<file path="src/rtl/alu_cluster.sv">
// rtl/alu_cluster.sv - NUM_CORES independent ALU cores with valid/ready dispatch
// and a round-robin arbitrated, back-pressurable result register.
module alu_cluster #(
  parameter int WIDTH      = 8,
  parameter int NUM_CORES  = 4,
  parameter int MUL_CYCLES = 3,
  parameter int TAG_W      = 4,
  localparam int CW        = $clog2(NUM_CORES)
) (
  input  logic                 clk,
  input  logic                 rst,
  input  logic                 in_valid,
  output logic                 in_ready,
  input  logic [WIDTH-1:0]     in_a,
  input  logic [WIDTH-1:0]     in_b,
  input  logic [CW-1:0]        in_core,
  input  logic [1:0]           in_op,
  input  logic [TAG_W-1:0]     in_tag,
  output logic                 out_valid,
  input  logic                 out_ready,
  output logic [2*WIDTH-1:0]   out_result,
  output logic [CW-1:0]        out_core,
  output logic [TAG_W-1:0]     out_tag,
  output logic                 out_err,
  output logic [NUM_CORES-1:0] busy
);

  localparam int RW   = 2 * WIDTH;
  localparam int CNTW = (MUL_CYCLES > 1) ? $clog2(MUL_CYCLES) : 1;

  typedef enum logic [1:0] {IDLE, EXEC, DONE} state_t;

  state_t            state_q [NUM_CORES];
  state_t            state_d [NUM_CORES];
  logic [CNTW-1:0]   cnt_q   [NUM_CORES];
  logic [CNTW-1:0]   cnt_d   [NUM_CORES];
  logic [WIDTH-1:0]  a_q     [NUM_CORES];
  logic [WIDTH-1:0]  b_q     [NUM_CORES];
  logic [1:0]        op_q    [NUM_CORES];
  logic [TAG_W-1:0]  tag_q   [NUM_CORES];
  logic [RW-1:0]     res_q   [NUM_CORES];
  logic              err_q   [NUM_CORES];

  logic              accept;
  logic              out_load;
  logic              gnt_any;
  logic [CW-1:0]     gnt_idx;
  logic [CW-1:0]     last_q;

  function automatic logic [RW-1:0] alu(input logic [WIDTH-1:0] a,
                                        input logic [WIDTH-1:0] b,
                                        input logic [1:0] op);
    logic [RW-1:0] ae;
    logic [RW-1:0] be;
    ae = RW'(a);
    be = RW'(b);
    case (op)
      2'b00:   return ae + be;
      2'b01:   return ae - be;
      2'b10:   return ae * be;
      default: return '0;
    endcase
  endfunction

  always_comb begin
    for (int c = 0; c < NUM_CORES; c++) begin
      busy[c] = (state_q[c] != IDLE);
    end
  end

  assign in_ready = !busy[in_core];
  assign accept   = in_valid && in_ready;

  // Round-robin: scan from last_q+1, wrapping; last_q itself is checked last.
  always_comb begin
    gnt_any = 1'b0;
    gnt_idx = last_q;
    for (int i = 1; i <= NUM_CORES; i++) begin
      if (!gnt_any && state_q[last_q + CW'(i)] == DONE) begin
        gnt_any = 1'b1;
        gnt_idx = last_q + CW'(i);
      end
    end
  end

  assign out_load = (!out_valid || out_ready) && gnt_any;

  always_comb begin
    for (int c = 0; c < NUM_CORES; c++) begin
      state_d[c] = state_q[c];
      cnt_d[c]   = cnt_q[c];
      case (state_q[c])
        IDLE: if (accept && in_core == CW'(c)) begin
          state_d[c] = EXEC;
          cnt_d[c]   = (in_op == 2'b10) ? CNTW'(MUL_CYCLES - 1) : '0;
        end
        EXEC: if (cnt_q[c] == '0) state_d[c] = DONE;
              else cnt_d[c] = cnt_q[c] - CNTW'(1);
        DONE: if (out_load && gnt_idx == CW'(c)) state_d[c] = IDLE;
        default: state_d[c] = IDLE;
      endcase
    end
  end

  always_ff @(posedge clk) begin
    if (rst) begin
      for (int c = 0; c < NUM_CORES; c++) begin
        state_q[c] <= IDLE;
        cnt_q[c]   <= '0;
        a_q[c]     <= '0;
        b_q[c]     <= '0;
        op_q[c]    <= '0;
        tag_q[c]   <= '0;
        res_q[c]   <= '0;
        err_q[c]   <= 1'b0;
      end
      out_valid  <= 1'b0;
      out_result <= '0;
      out_core   <= '0;
      out_tag    <= '0;
      out_err    <= 1'b0;
      last_q     <= CW'(NUM_CORES - 1);
    end else begin
      for (int c = 0; c < NUM_CORES; c++) begin
        state_q[c] <= state_d[c];
        cnt_q[c]   <= cnt_d[c];
        if (state_q[c] == IDLE && accept && in_core == CW'(c)) begin
          a_q[c]   <= in_a;
          b_q[c]   <= in_b;
          op_q[c]  <= in_op;
          tag_q[c] <= in_tag;
        end
        if (state_q[c] == EXEC && cnt_q[c] == '0) begin
          res_q[c] <= alu(a_q[c], b_q[c], op_q[c]);
          err_q[c] <= (op_q[c] == 2'b11);
        end
      end
      if (out_load) begin
        out_valid  <= 1'b1;
        out_result <= res_q[gnt_idx];
        out_core   <= gnt_idx;
        out_tag    <= tag_q[gnt_idx];
        out_err    <= err_q[gnt_idx];
        last_q     <= gnt_idx;
      end else if (out_valid && out_ready) begin
        out_valid <= 1'b0;
      end
    end
  end

endmodule

</file>
<file path="config.mk">
export PLATFORM = asap7
export DESIGN_NAME = alu_cluster
export DESIGN_NICKNAME = d
export VERILOG_FILES = /design/src/rtl/alu_cluster.sv
export SDC_FILE = /design/constraint.sdc
export NUM_CORES = 1
export LEC_CHECK = 0
export BUFFER_PORTS_ARGS = -buffer_cell BUFx4_ASAP7_75t_R
export CORE_ASPECT_RATIO = 0.8
export CORE_MARGIN = 1.5
export CORE_UTILIZATION = 40
export CORNER = BC
export CTS_CLUSTER_DIAMETER = 20
export DETAILED_ROUTE_END_ITERATION = 6
export PLACE_DENSITY = 0.67
export SLEW_MARGIN = 20
export SYNTH_ARGS = -nofsm -noshare
export SYNTH_HDL_FRONTEND = slang
export SYNTH_SLANG_ARGS = --single-unit
</file>
<file path="constraint.sdc">
# times in ps, capacitances in fF
create_clock -name clk -period 1170 [get_ports clk]
set_clock_uncertainty 5 [all_clocks]
set_input_delay 351 -clock clk [delete_from_list [all_inputs] [get_ports clk]]
set_output_delay 351 -clock clk [all_outputs]
set_load 10 [all_outputs]
</file>
==> results of run 1 <==
==> where the power goes <==
group / switching (mW) / internal (mW) / leakage (nW)
combinational: 0.129 / 0.0982 / 156
clock: 0.105 / 0.177 / 7.35
sequential: 0.0274 / 0.286 / 32.7
==> cells in the final DEF (no fill, tap or decap), types with 11 or more instances in the layout <==
cell type,netlist,layout
NAND2x1,82,82
OR3x1,33,33
AO22x1,76,76
AO21x1,128,128
OAI21x1,13,13
OA21x2,37,37
AOI21x1,16,16
AO32x1,21,21
INVx1,363,363
AND2x2,100,100
AND3x1,35,35
AOI211x1,33,33
OA211x2,107,107
OR2x2,115,115
NOR2x1,219,219
OA222x2,21,21
FAx1,172,172
OR4x1,17,17
OAI22x1,24,24
MAJx2,59,59
XNOR2x2,119,119
DFFHQNx1,200,200
AND4x1,11,11
XOR2x2,57,57
BUFx4,0,56
XNOR2x1,11,11
AO221x1,22,22
BUFx16f,0,16
==> state kept, by name, indices dropped and copies added (netlist names), named ones only <==
| register | count |
|---|---|
| out_tag | 4 |
| out_result | 16 |
| err_q | 4 |
| tag_q | 16 |
| state_q | 8 |
| out_valid | 1 |
| out_core | 2 |
| out_err | 1 |
| cnt_q | 8 |
| res_q | 64 |
| last_q | 2 |
| a_q | 32 |
| op_q | 8 |
| b_q | 32 |
==> logic make-up (layout without fill, tap and decap cells) <==
group	Yosys count	count (layout)	share of synthesized area [%]
and+or+nand+nor	626	626	20.1
AOI/OAI and AO/OA	517	517	22.7
buffers and inverters	515	453	9.99
adders and majority gates	231	231	15.4
DFF	200	200	21.0
xor gates and xnor gates	187	187	10.8
==> layer usage <==
metal | up-vias | share of wire [%] | wire length [um]
M5 | 0 | 1.4 | 88
M6 | 0 | 0 | 0
M2 | 11200 | 39 | 2420
M7 | - | 0 | 0
M3 | 1232 | 48 | 2930
M1 | 6955 | - | -
M4 | 94 | 12 | 711
==> final timing paths <==
check                                    end                      start  cells after the start
hold / removal     res_q[3][9]$_SDFFCE_PN0P_  res_q[3][9]$_SDFFCE_PN0P_                      1
setup / recovery                    in_ready                 in_core[0]                      5
setup reg to reg  res_q[0][15]$_SDFFCE_PN0P_    a_q[0][6]$_SDFFCE_PN0P_                     16
hold reg to reg    res_q[3][9]$_SDFFCE_PN0P_  res_q[3][9]$_SDFFCE_PN0P_                      1
==> critical path, stage by stage <==
cell and delay [ps]:
BUFx4 24, OR2x2 21, OA211x2 26, AOI21x1 9, BUFx4 25
==> final cells by class <==
cell class / instances / area, um^2 / area share (%)
clock buffer: 28 / 7.29 / 2.55
multi-input combinational: 1561 / 192 / 67.1
sequential: 200 / 58.3 / 20.4
clock inverter: 3 / 0.248 / 0.0866
inverter: 365 / 16.0 / 5.61
timing repair buffer: 57 / 5.80 / 2.03
tap: 216 / 6.30 / 2.20
==> stage by stage <==
stage                     utilization, %  hold WS (ps)  power [mW]  worst slack [ps]  cells
after floorplan                        -          28.4       0.510               369   2276
after global placement              40.8          29.8       0.546               353   2399
after detailed placement            40.8          30.1       0.547               353   2399
after CTS                           41.9          30.3       0.822               353   2430
after global routing                41.9          31.0       0.839               349   2430
final                               41.9          30.3       0.823               350   2430
==> run_results.csv, run 1 <==
group,metric,value,unit
run_status,status,"finished, final reports clean",
logic_synthesis,yosys_warnings,1,
sta,rsz0062_at_grt,"false",
logic_synthesis,syn_area,278,um^2
placement,placed_area,279,um^2
finish,antenna_cells,0,
critical_path,reg2reg_slack,587,ps
floorplanning,core.rowCount,86,
clock_network,clock_latency,64,ps
critical_path,startpoint_type,"primary input",
logic_synthesis,syn-num-nets,2476,
sta,min_period,820,ps
routing,remaining_drc_errors,0,
critical_path,cp.required,814,ps
routing,drt_wl_total,6150,um
logic_synthesis,ys.flop_type,"DFFHQNx1",
sta,worstMarginPinSlew,220,ps
floorplanning,core,683,um^2
sta,min_period_over_period,70.1,%
clock_network,post-cts-setup-buffers,0,
floorplanning,fp.dieW,32.5,um
clock_network,clock-sinks,200,
floorplanning,die_area,864,um^2
run,max_cap_violations,0,
sta,setup_viol,0,
global_routing,grtUsagem3,16.7,%
logic_synthesis,synth_commonest_cells,"INVx1 (363), NOR2x1 (219), DFFHQNx1 (200)",
routing,num_vias,19400,
clock_network,cts_buffers,17,
worst_hold_path,hp-class,"reg -> reg",
critical_path,cp_max_fo,17,
power_and_ir_drop,power_leakage,196,nW
placement,io_buffer_count,56,
routing,via_per_inst,8.00,
power_and_ir_drop,power_density,2880,mW/mm^2
placement,gp_congestion,0.581,
sta,max_freq,1.22,GHz
logic_synthesis,yosysSeqAreaShare,21.0,%
routing,drtAntennaViolNets,0,
finish,fillers,3240,
routing,dr.first_iter.drc_count,457,
logic_synthesis,synth_area_leaders,"DFFHQNx1 (21%), FAx1 (13%), NOR2x1 (6.9%)",
logic_synthesis,synthCells,2276,
sta,hold_viol_final,0,
logic_synthesis,syn_avg_cell_area,0.122,um^2
floorplanning,ios,57,
logic_synthesis,ys_types,47,
floorplanning,dieHeight,26.6,um
clock_network,cts_tree,"done",
logic_synthesis,synth.most_common_cell,"INVx1",
global_routing,grt_pass1_wl,9520,um
global_routing,first_global_vias,17500,
global_routing,grt_use_m2,21.6,%
clock_network,clk_path_buf_depth,2,
clock_network,h-tree-depth,4,
finish,final_area,286,um^2
logic_synthesis,synth_top_area_cell,"DFFHQNx1",
logic_synthesis,ys_ff_latch,200,
logic_synthesis,async_flop_share,0,%
global_routing,use_m4,2.22,%
sta,final.setup.tns,0,ps
sta,finalMaxSlewViolations,0,
finish,syn_to_final_growth,2.83,%
global_routing,gr-max-usage-layer,"M2",
power_and_ir_drop,ir_worst_vdd,1.69,mV
critical_path,arrival,464,ps
floorplanning,start_util,40.7,%
clock_network,cts_resized,0,
routing,first_pass_iters,4,
finish,final_nets,2402,
clock_network,cts_hold_buf,0,
routing,routedWlPerCell,2.53,um
logic_synthesis,netlist.area_leader.share,21.0,%
global_routing,grt.total_usage,8.55,%
global_routing,grt_max_degree,75,
clock_network,path_clk_slew,11,ps
sta,slew_headroom,31.2,%
clock_network,cts-root-buf,"BUFx8",
critical_path,end_kind,"primary output",
global_routing,grt-ovfl-total,0,
finish,layout-drive-gt1-share,32.5,%
placement,dpl.hpwl,4840,um
critical_path,crit_type,"in -> out",
Note: power is estimated with default switching activity, not from simulation.
==> run 2, diff against run 1 <==
==> constraint.sdc (replaced) <==
# times in ps, capacitances in fF
create_clock -name clk -period 790 [get_ports clk]
set_clock_uncertainty 5 [all_clocks]
set_input_delay 237 -clock clk [delete_from_list [all_inputs] [get_ports clk]]
set_output_delay 237 -clock clk [all_outputs]
set_load 10 [all_outputs]
==> run 2 against run 1 <==
Worst setup slack lost 150 ps. Cell area up 0.27%. First-iteration DRC count rose by 3.3%.
==> run_results.csv, run 2 (synthesis gave the netlist of run 1 again) <==
group,metric,value,unit
run_status,status,"finished, final reports clean",
critical_path,path_cells,"BUFx4 > OR2x2 > OA211x2 > AOI21x1 > BUFx4",
routing,num_vias,19600,
finish,largestRegisters,"res_q (64), a_q (32), b_q (32)",
routing,remaining_drc_errors,0,
finish,final_area,287,um^2
sta,layout_setup_ws,198,ps
placement,dp.cells,2399,
power_and_ir_drop,ir_worst_vdd,2.59,mV
finish,final_cell_mix,"INVx1 (363), NOR2x1 (219), DFFHQNx1 (200)",
routing,wl_m4,799,um
global_routing,first_global_vias,17600,
sta,final.setup.tns,0,ps
global_routing,grtUsagem3,16.5,%
finish,layout-drive-gt1-share,32.5,%
clock_network,clock_latency,63,ps
floorplanning,dieHeight,26.6,um
placement,dp_slack,201,ps
floorplanning,core,683,um^2
sta,finalMaxSlewViolations,0,
run,max_cap_violations,0,
clock_network,clk_path_buf_depth,2,
global_routing,grt_pass1_wl,9680,um
clock_network,h-tree-depth,4,
global_routing,grt-ovfl-total,0,
critical_path,cp_max_fo,17,
routing,drt_wl_total,6280,um
sta,min_period,592,ps
floorplanning,ios,57,
power_and_ir_drop,power_density,4340,mW/mm^2
worst_hold_path,hp-class,"reg -> reg",
sta,setup_viol,0,
clock_network,cts_hold_buf,0,
global_routing,grt.total_usage,8.73,%
floorplanning,core.rowCount,86,
sta,holdWs,30.8,ps
finish,multi_input_area,192,um^2
global_routing,grt_use_m2,22.3,%
routing,first_pass_iters,4,
finish,fillers,3257,
placement,gp_congestion,0.587,
floorplanning,fp.dieW,32.5,um
finish,syn_to_final_growth,3.11,%
clock_network,cts_buffers,17,
routing,via_per_inst,8.08,
critical_path,arrival,350,ps
placement,dpl.hpwl,4900,um
finish,antenna_cells,0,
global_routing,grt_max_degree,53,
critical_path,crit_top_cell,"BUFx4",
finish,final_nets,2402,
finish,seq_area,58.3,um^2
clock_network,cts_resized,0,
routing,routedWlPerCell,2.59,um
floorplanning,start_util,40.7,%
routing,drtAntennaViolNets,0,
clock_network,cts-root-buf,"BUFx8",
critical_path,critical_path_buf_inv_count,2,
critical_path,cp_top_family,"buffers and inverters",
critical_path,cp.required,548,ps
sta,max_freq,1.69,GHz
sta,hold_viol_final,0,
finish,layout_commonest_cell,"INVx1",
power_and_ir_drop,power_leakage,197,nW
clock_network,clock-sinks,200,
clock_network,post-cts-setup-buffers,0,
sta,slew_headroom,30.4,%
finish,largest_reg_flops,64,
routing,dr_wl_m3,2930,um
clock_network,cts_tree,"done",
sta,min_period_over_period,75.0,%
global_routing,use_m4,2.69,%
critical_path,critPathSlowestCell,"OA211x2",
clock_network,path_clk_slew,13,ps
sta,worstMarginPinSlew,223,ps
global_routing,gr-max-usage-layer,"M2",
routing,wl_m2,2450,um
critical_path,cpPeakStageDelay,26,ps
placement,io_buffer_count,56,
finish,fin_cells,2430,
routing,dr.first_iter.drc_count,472,
sta,rsz0062_at_grt,"false",
critical_path,startpoint_type,"primary input",
floorplanning,die_area,864,um^2
critical_path,end_kind,"primary output",
critical_path,crit_type,"in -> out",
finish,largest_register,"res_q",
placement,placed_area,279,um^2
==> run 2: changes by cell type in the layout (fill, tap and decap cells not counted) <==
cell,previous run,this run
BUFx4f,3,2
INVx6,0,4
BUFx2,4,0
BUFx24,2,3
INVx3,2,1
CKINVDCx6p67,0,1
==> run 2: worst paths after layout <==
check / startpoint / endpoint / cells past startpoint / slack (ps)
min reg2reg: res_q[3][7]$_SDFFCE_PN0P_ / res_q[3][7]$_SDFFCE_PN0P_ / 1 / 31
max: in_core[0] / in_ready / 5 / 198
max reg2reg: a_q[0][6]$_SDFFCE_PN0P_ / res_q[0][15]$_SDFFCE_PN0P_ / 16 / 210
min: res_q[3][7]$_SDFFCE_PN0P_ / res_q[3][7]$_SDFFCE_PN0P_ / 1 / 31
==> run 2: metrics by stage <==
step | total power, mW | util [%]
finish | 1.24 | 42.0
global route | 1.27 | 42.0
CTS | 1.24 | 42.0
detailed placement | 0.811 | 40.8
global placement | 0.809 | 40.8
floorplan | 0.755 | -
==> run 2: layer usage <==
metal / part of all wire, % / up-vias
M2: 39 / 11200
M1: - / 6958
M3: 47 / 1345
M5: 1.7 / 4
M7: 0 / -
M4: 13 / 114
M6: 0.016 / 0
==> run 2: report_power, final <==
group / internal [mW] / switching [mW] / leakage [nW] / total (mW)
clock network: 0.274 / 0.170 / 8.01 / 0.444
registers: 0.423 / 0.0401 / 32.7 / 0.463
logic: 0.146 / 0.192 / 156 / 0.338
total: 0.843 / 0.402 / 197 / 1.24
==> run 2: cell type report <==
class | instances | area share [%]
clock buffers | 24 | 2.55
clock inverters | 7 | 0.346
multi-input cells | 1561 | 67.0
repair buffers | 57 | 2.02
well taps | 216 | 2.20
inverters | 365 | 5.59
flip-flops and latches | 200 | 20.3
==> run 2: worst register-to-register path, delay by kind of cell, from the launching register on <==
kind / cells / stage delay [ps]
AOI/OAI and AO/OA: 5 / 106
adders and majority gates: 5 / 253
buffers and inverters: 3 / 44
DFF: 1 / 78
and+or+nand+nor: 3 / 90
==> run 3, diff against run 2 <==
==> constraint.sdc (replaced) <==
# times in ps, capacitances in fF
create_clock -name clk -period 580 [get_ports clk]
set_clock_uncertainty 5 [all_clocks]
set_input_delay 174 -clock clk [delete_from_list [all_inputs] [get_ports clk]]
set_output_delay 174 -clock clk [all_outputs]
set_load 10 [all_outputs]
==> run 3 against run 2 <==
Critical path type is now reg -> reg. Sequential share of layout area down 0.16 points. Routed wire length up 0.75%. Largest power group unchanged. Sequential power is 34% higher. Non-clock buffer count increased by 29. Flip-flop and latch count unchanged. Largest cell class unchanged. Clock power is 33% higher. Worst hold slack improved by 0.11 ps. Clock-buffer cell count increased by 3. First-iteration DRC count is 6.1% higher.
==> run_results.csv, run 3 (synthesis gave the netlist of run 1 again) <==
group,metric,value,unit
clock_network,clock_latency,63,ps
routing,first_pass_iters,6,
finish,largest_register,"res_q",
clock_network,cts-root-buf,"BUFx8",
sta,rsz0062_at_grt,"false",
clock_network,post-cts-setup-buffers,0,
clock_network,h-tree-depth,4,
power_and_ir_drop,power_density,5830,mW/mm^2
clock_network,cts_buffers,17,
power_and_ir_drop,power,1.69,mW
finish,layout-drive-gt1-share,33.4,%
floorplanning,die_area,864,um^2
routing,num_vias,19600,
placement,placed_area,281,um^2
global_routing,grt_pass1_wl,9740,um
placement,io_buffer_count,56,
clock_network,cts_resized,0,
routing,drt_wl_total,6330,um
finish,final_area,289,um^2
clock_network,path_clk_slew,13,ps
finish,antenna_cells,0,
placement,dpl.hpwl,5060,um
critical_path,startpoint_type,"flip-flop",
clock_network,cts_tree,"done",
routing,via_per_inst,7.97,
critical_path,end_kind,"flip-flop",
sta,max_freq,1.86,GHz
sta,hold_viol_final,0,
routing,routedWlPerCell,2.57,um
routing,dr.first_iter.drc_count,501,
sta,finalMaxSlewViolations,0,
floorplanning,dieHeight,26.6,um
finish,fin_cells,2460,
clock_network,clk_path_buf_depth,2,
run_status,status,"finished, final reports clean",
global_routing,grt.total_usage,8.81,%
floorplanning,core.rowCount,86,
finish,largest_reg_flops,64,
sta,min_period,538,ps
finish,seq_area,58.3,um^2
sta,final.setup.tns,0,ps
routing,remaining_drc_errors,0,
critical_path,cp.required,627,ps
sta,slew_headroom,34.1,%
floorplanning,ios,57,
placement,gp_congestion,0.606,
floorplanning,core,683,um^2
global_routing,grt_max_degree,47,
finish,layout_commonest_cell,"INVx1",
finish,final_nets,2431,
sta,min_period_over_period,92.8,%
power_and_ir_drop,ir_worst_vdd,4.04,mV
finish,syn_to_final_growth,3.93,%
critical_path,crit_type,"reg -> reg",
floorplanning,start_util,40.7,%
worst_hold_path,hp-class,"reg -> reg",
placement,dp.cells,2428,
finish,multi_input_area,192,um^2
sta,worstMarginPinSlew,211,ps
critical_path,cp_max_fo,12,
routing,drtAntennaViolNets,0,
finish,fillers,3218,
sta,setup_viol,0,
global_routing,grt-ovfl-total,0,
clock_network,clock-sinks,200,
critical_path,arrival,585,ps
power_and_ir_drop,power_leakage,200,nW
floorplanning,fp.dieW,32.5,um
run,max_cap_violations,0,
global_routing,first_global_vias,17600,
finish,largestRegisters,"res_q (64), a_q (32), b_q (32)",
finish,final_cell_mix,"INVx1 (363), NOR2x1 (219), DFFHQNx1 (200)",
clock_network,cts_hold_buf,0,
run 3: layer usage:
metal / wire, um / GRT usage [%] / up-vias
M6: 6 / 0 / 0
M3: 2960 / 16.8 / 1343
M4: 843 / 2.82 / 106
M5: 95 / 0.864 / 6
M1: - / - / 7011
M2: 2430 / 22.4 / 11100
M7: 0 / 0 / -
run 3: worst max-delay path: stages, from the launching register on:
cell and delay, ps:
DFFHQNx1 76, NOR2x1 29, XNOR2x2 25, XNOR2x2 27, FAx1 29, INVx1 14
FAx1 31, INVx1 15, FAx1 93, MAJx2 40, MAJx2 23, MAJx2 21
MAJx2 22, AO21x1 22, AO221x1 23, NAND2x1 10, AO221x1 18
run 3: final timing paths:
check | from | endpoint | slack [ps] | depth (start not counted)
max | a_q[0][13]$_SDFFCE_PN0P_ | res_q[1][15]$_SDFFCE_PN0P_ | 42 | 16
min | res_q[0][9]$_SDFFCE_PN0P_ | res_q[0][9]$_SDFFCE_PN0P_ | 31 | 1
max reg2reg | a_q[0][13]$_SDFFCE_PN0P_ | res_q[1][15]$_SDFFCE_PN0P_ | 42 | 16
min reg2reg | res_q[0][9]$_SDFFCE_PN0P_ | res_q[0][9]$_SDFFCE_PN0P_ | 31 | 1
run 3: final cells by class:
type	count	area share, %
timing repair buffer	86	2.88
multi-input combinational	1561	66.4
clock buffer	27	2.55
sequential	200	20.2
clock inverter	5	0.237
tap	216	2.18
inverter	365	5.55
run 3: per-stage QoR:
step | utilization, % | hold WS, ps | setup slack [ps]
after global placement | 41.1 | 30.0 | 47.5
after detailed placement | 41.1 | 30.1 | 39.9
after global routing | 42.3 | 31.6 | 18.6
after CTS | 42.3 | 30.7 | 42.5
after floorplan | - | 28.4 | 67.0
final | 42.3 | 30.9 | 41.7
run 3: where the power goes:
group	internal (mW)	leakage, nW	switching (mW)
clock network	0.367	7.69	0.224
registers	0.576	32.7	0.0453
logic	0.201	160	0.273
total	1.14	200	0.543
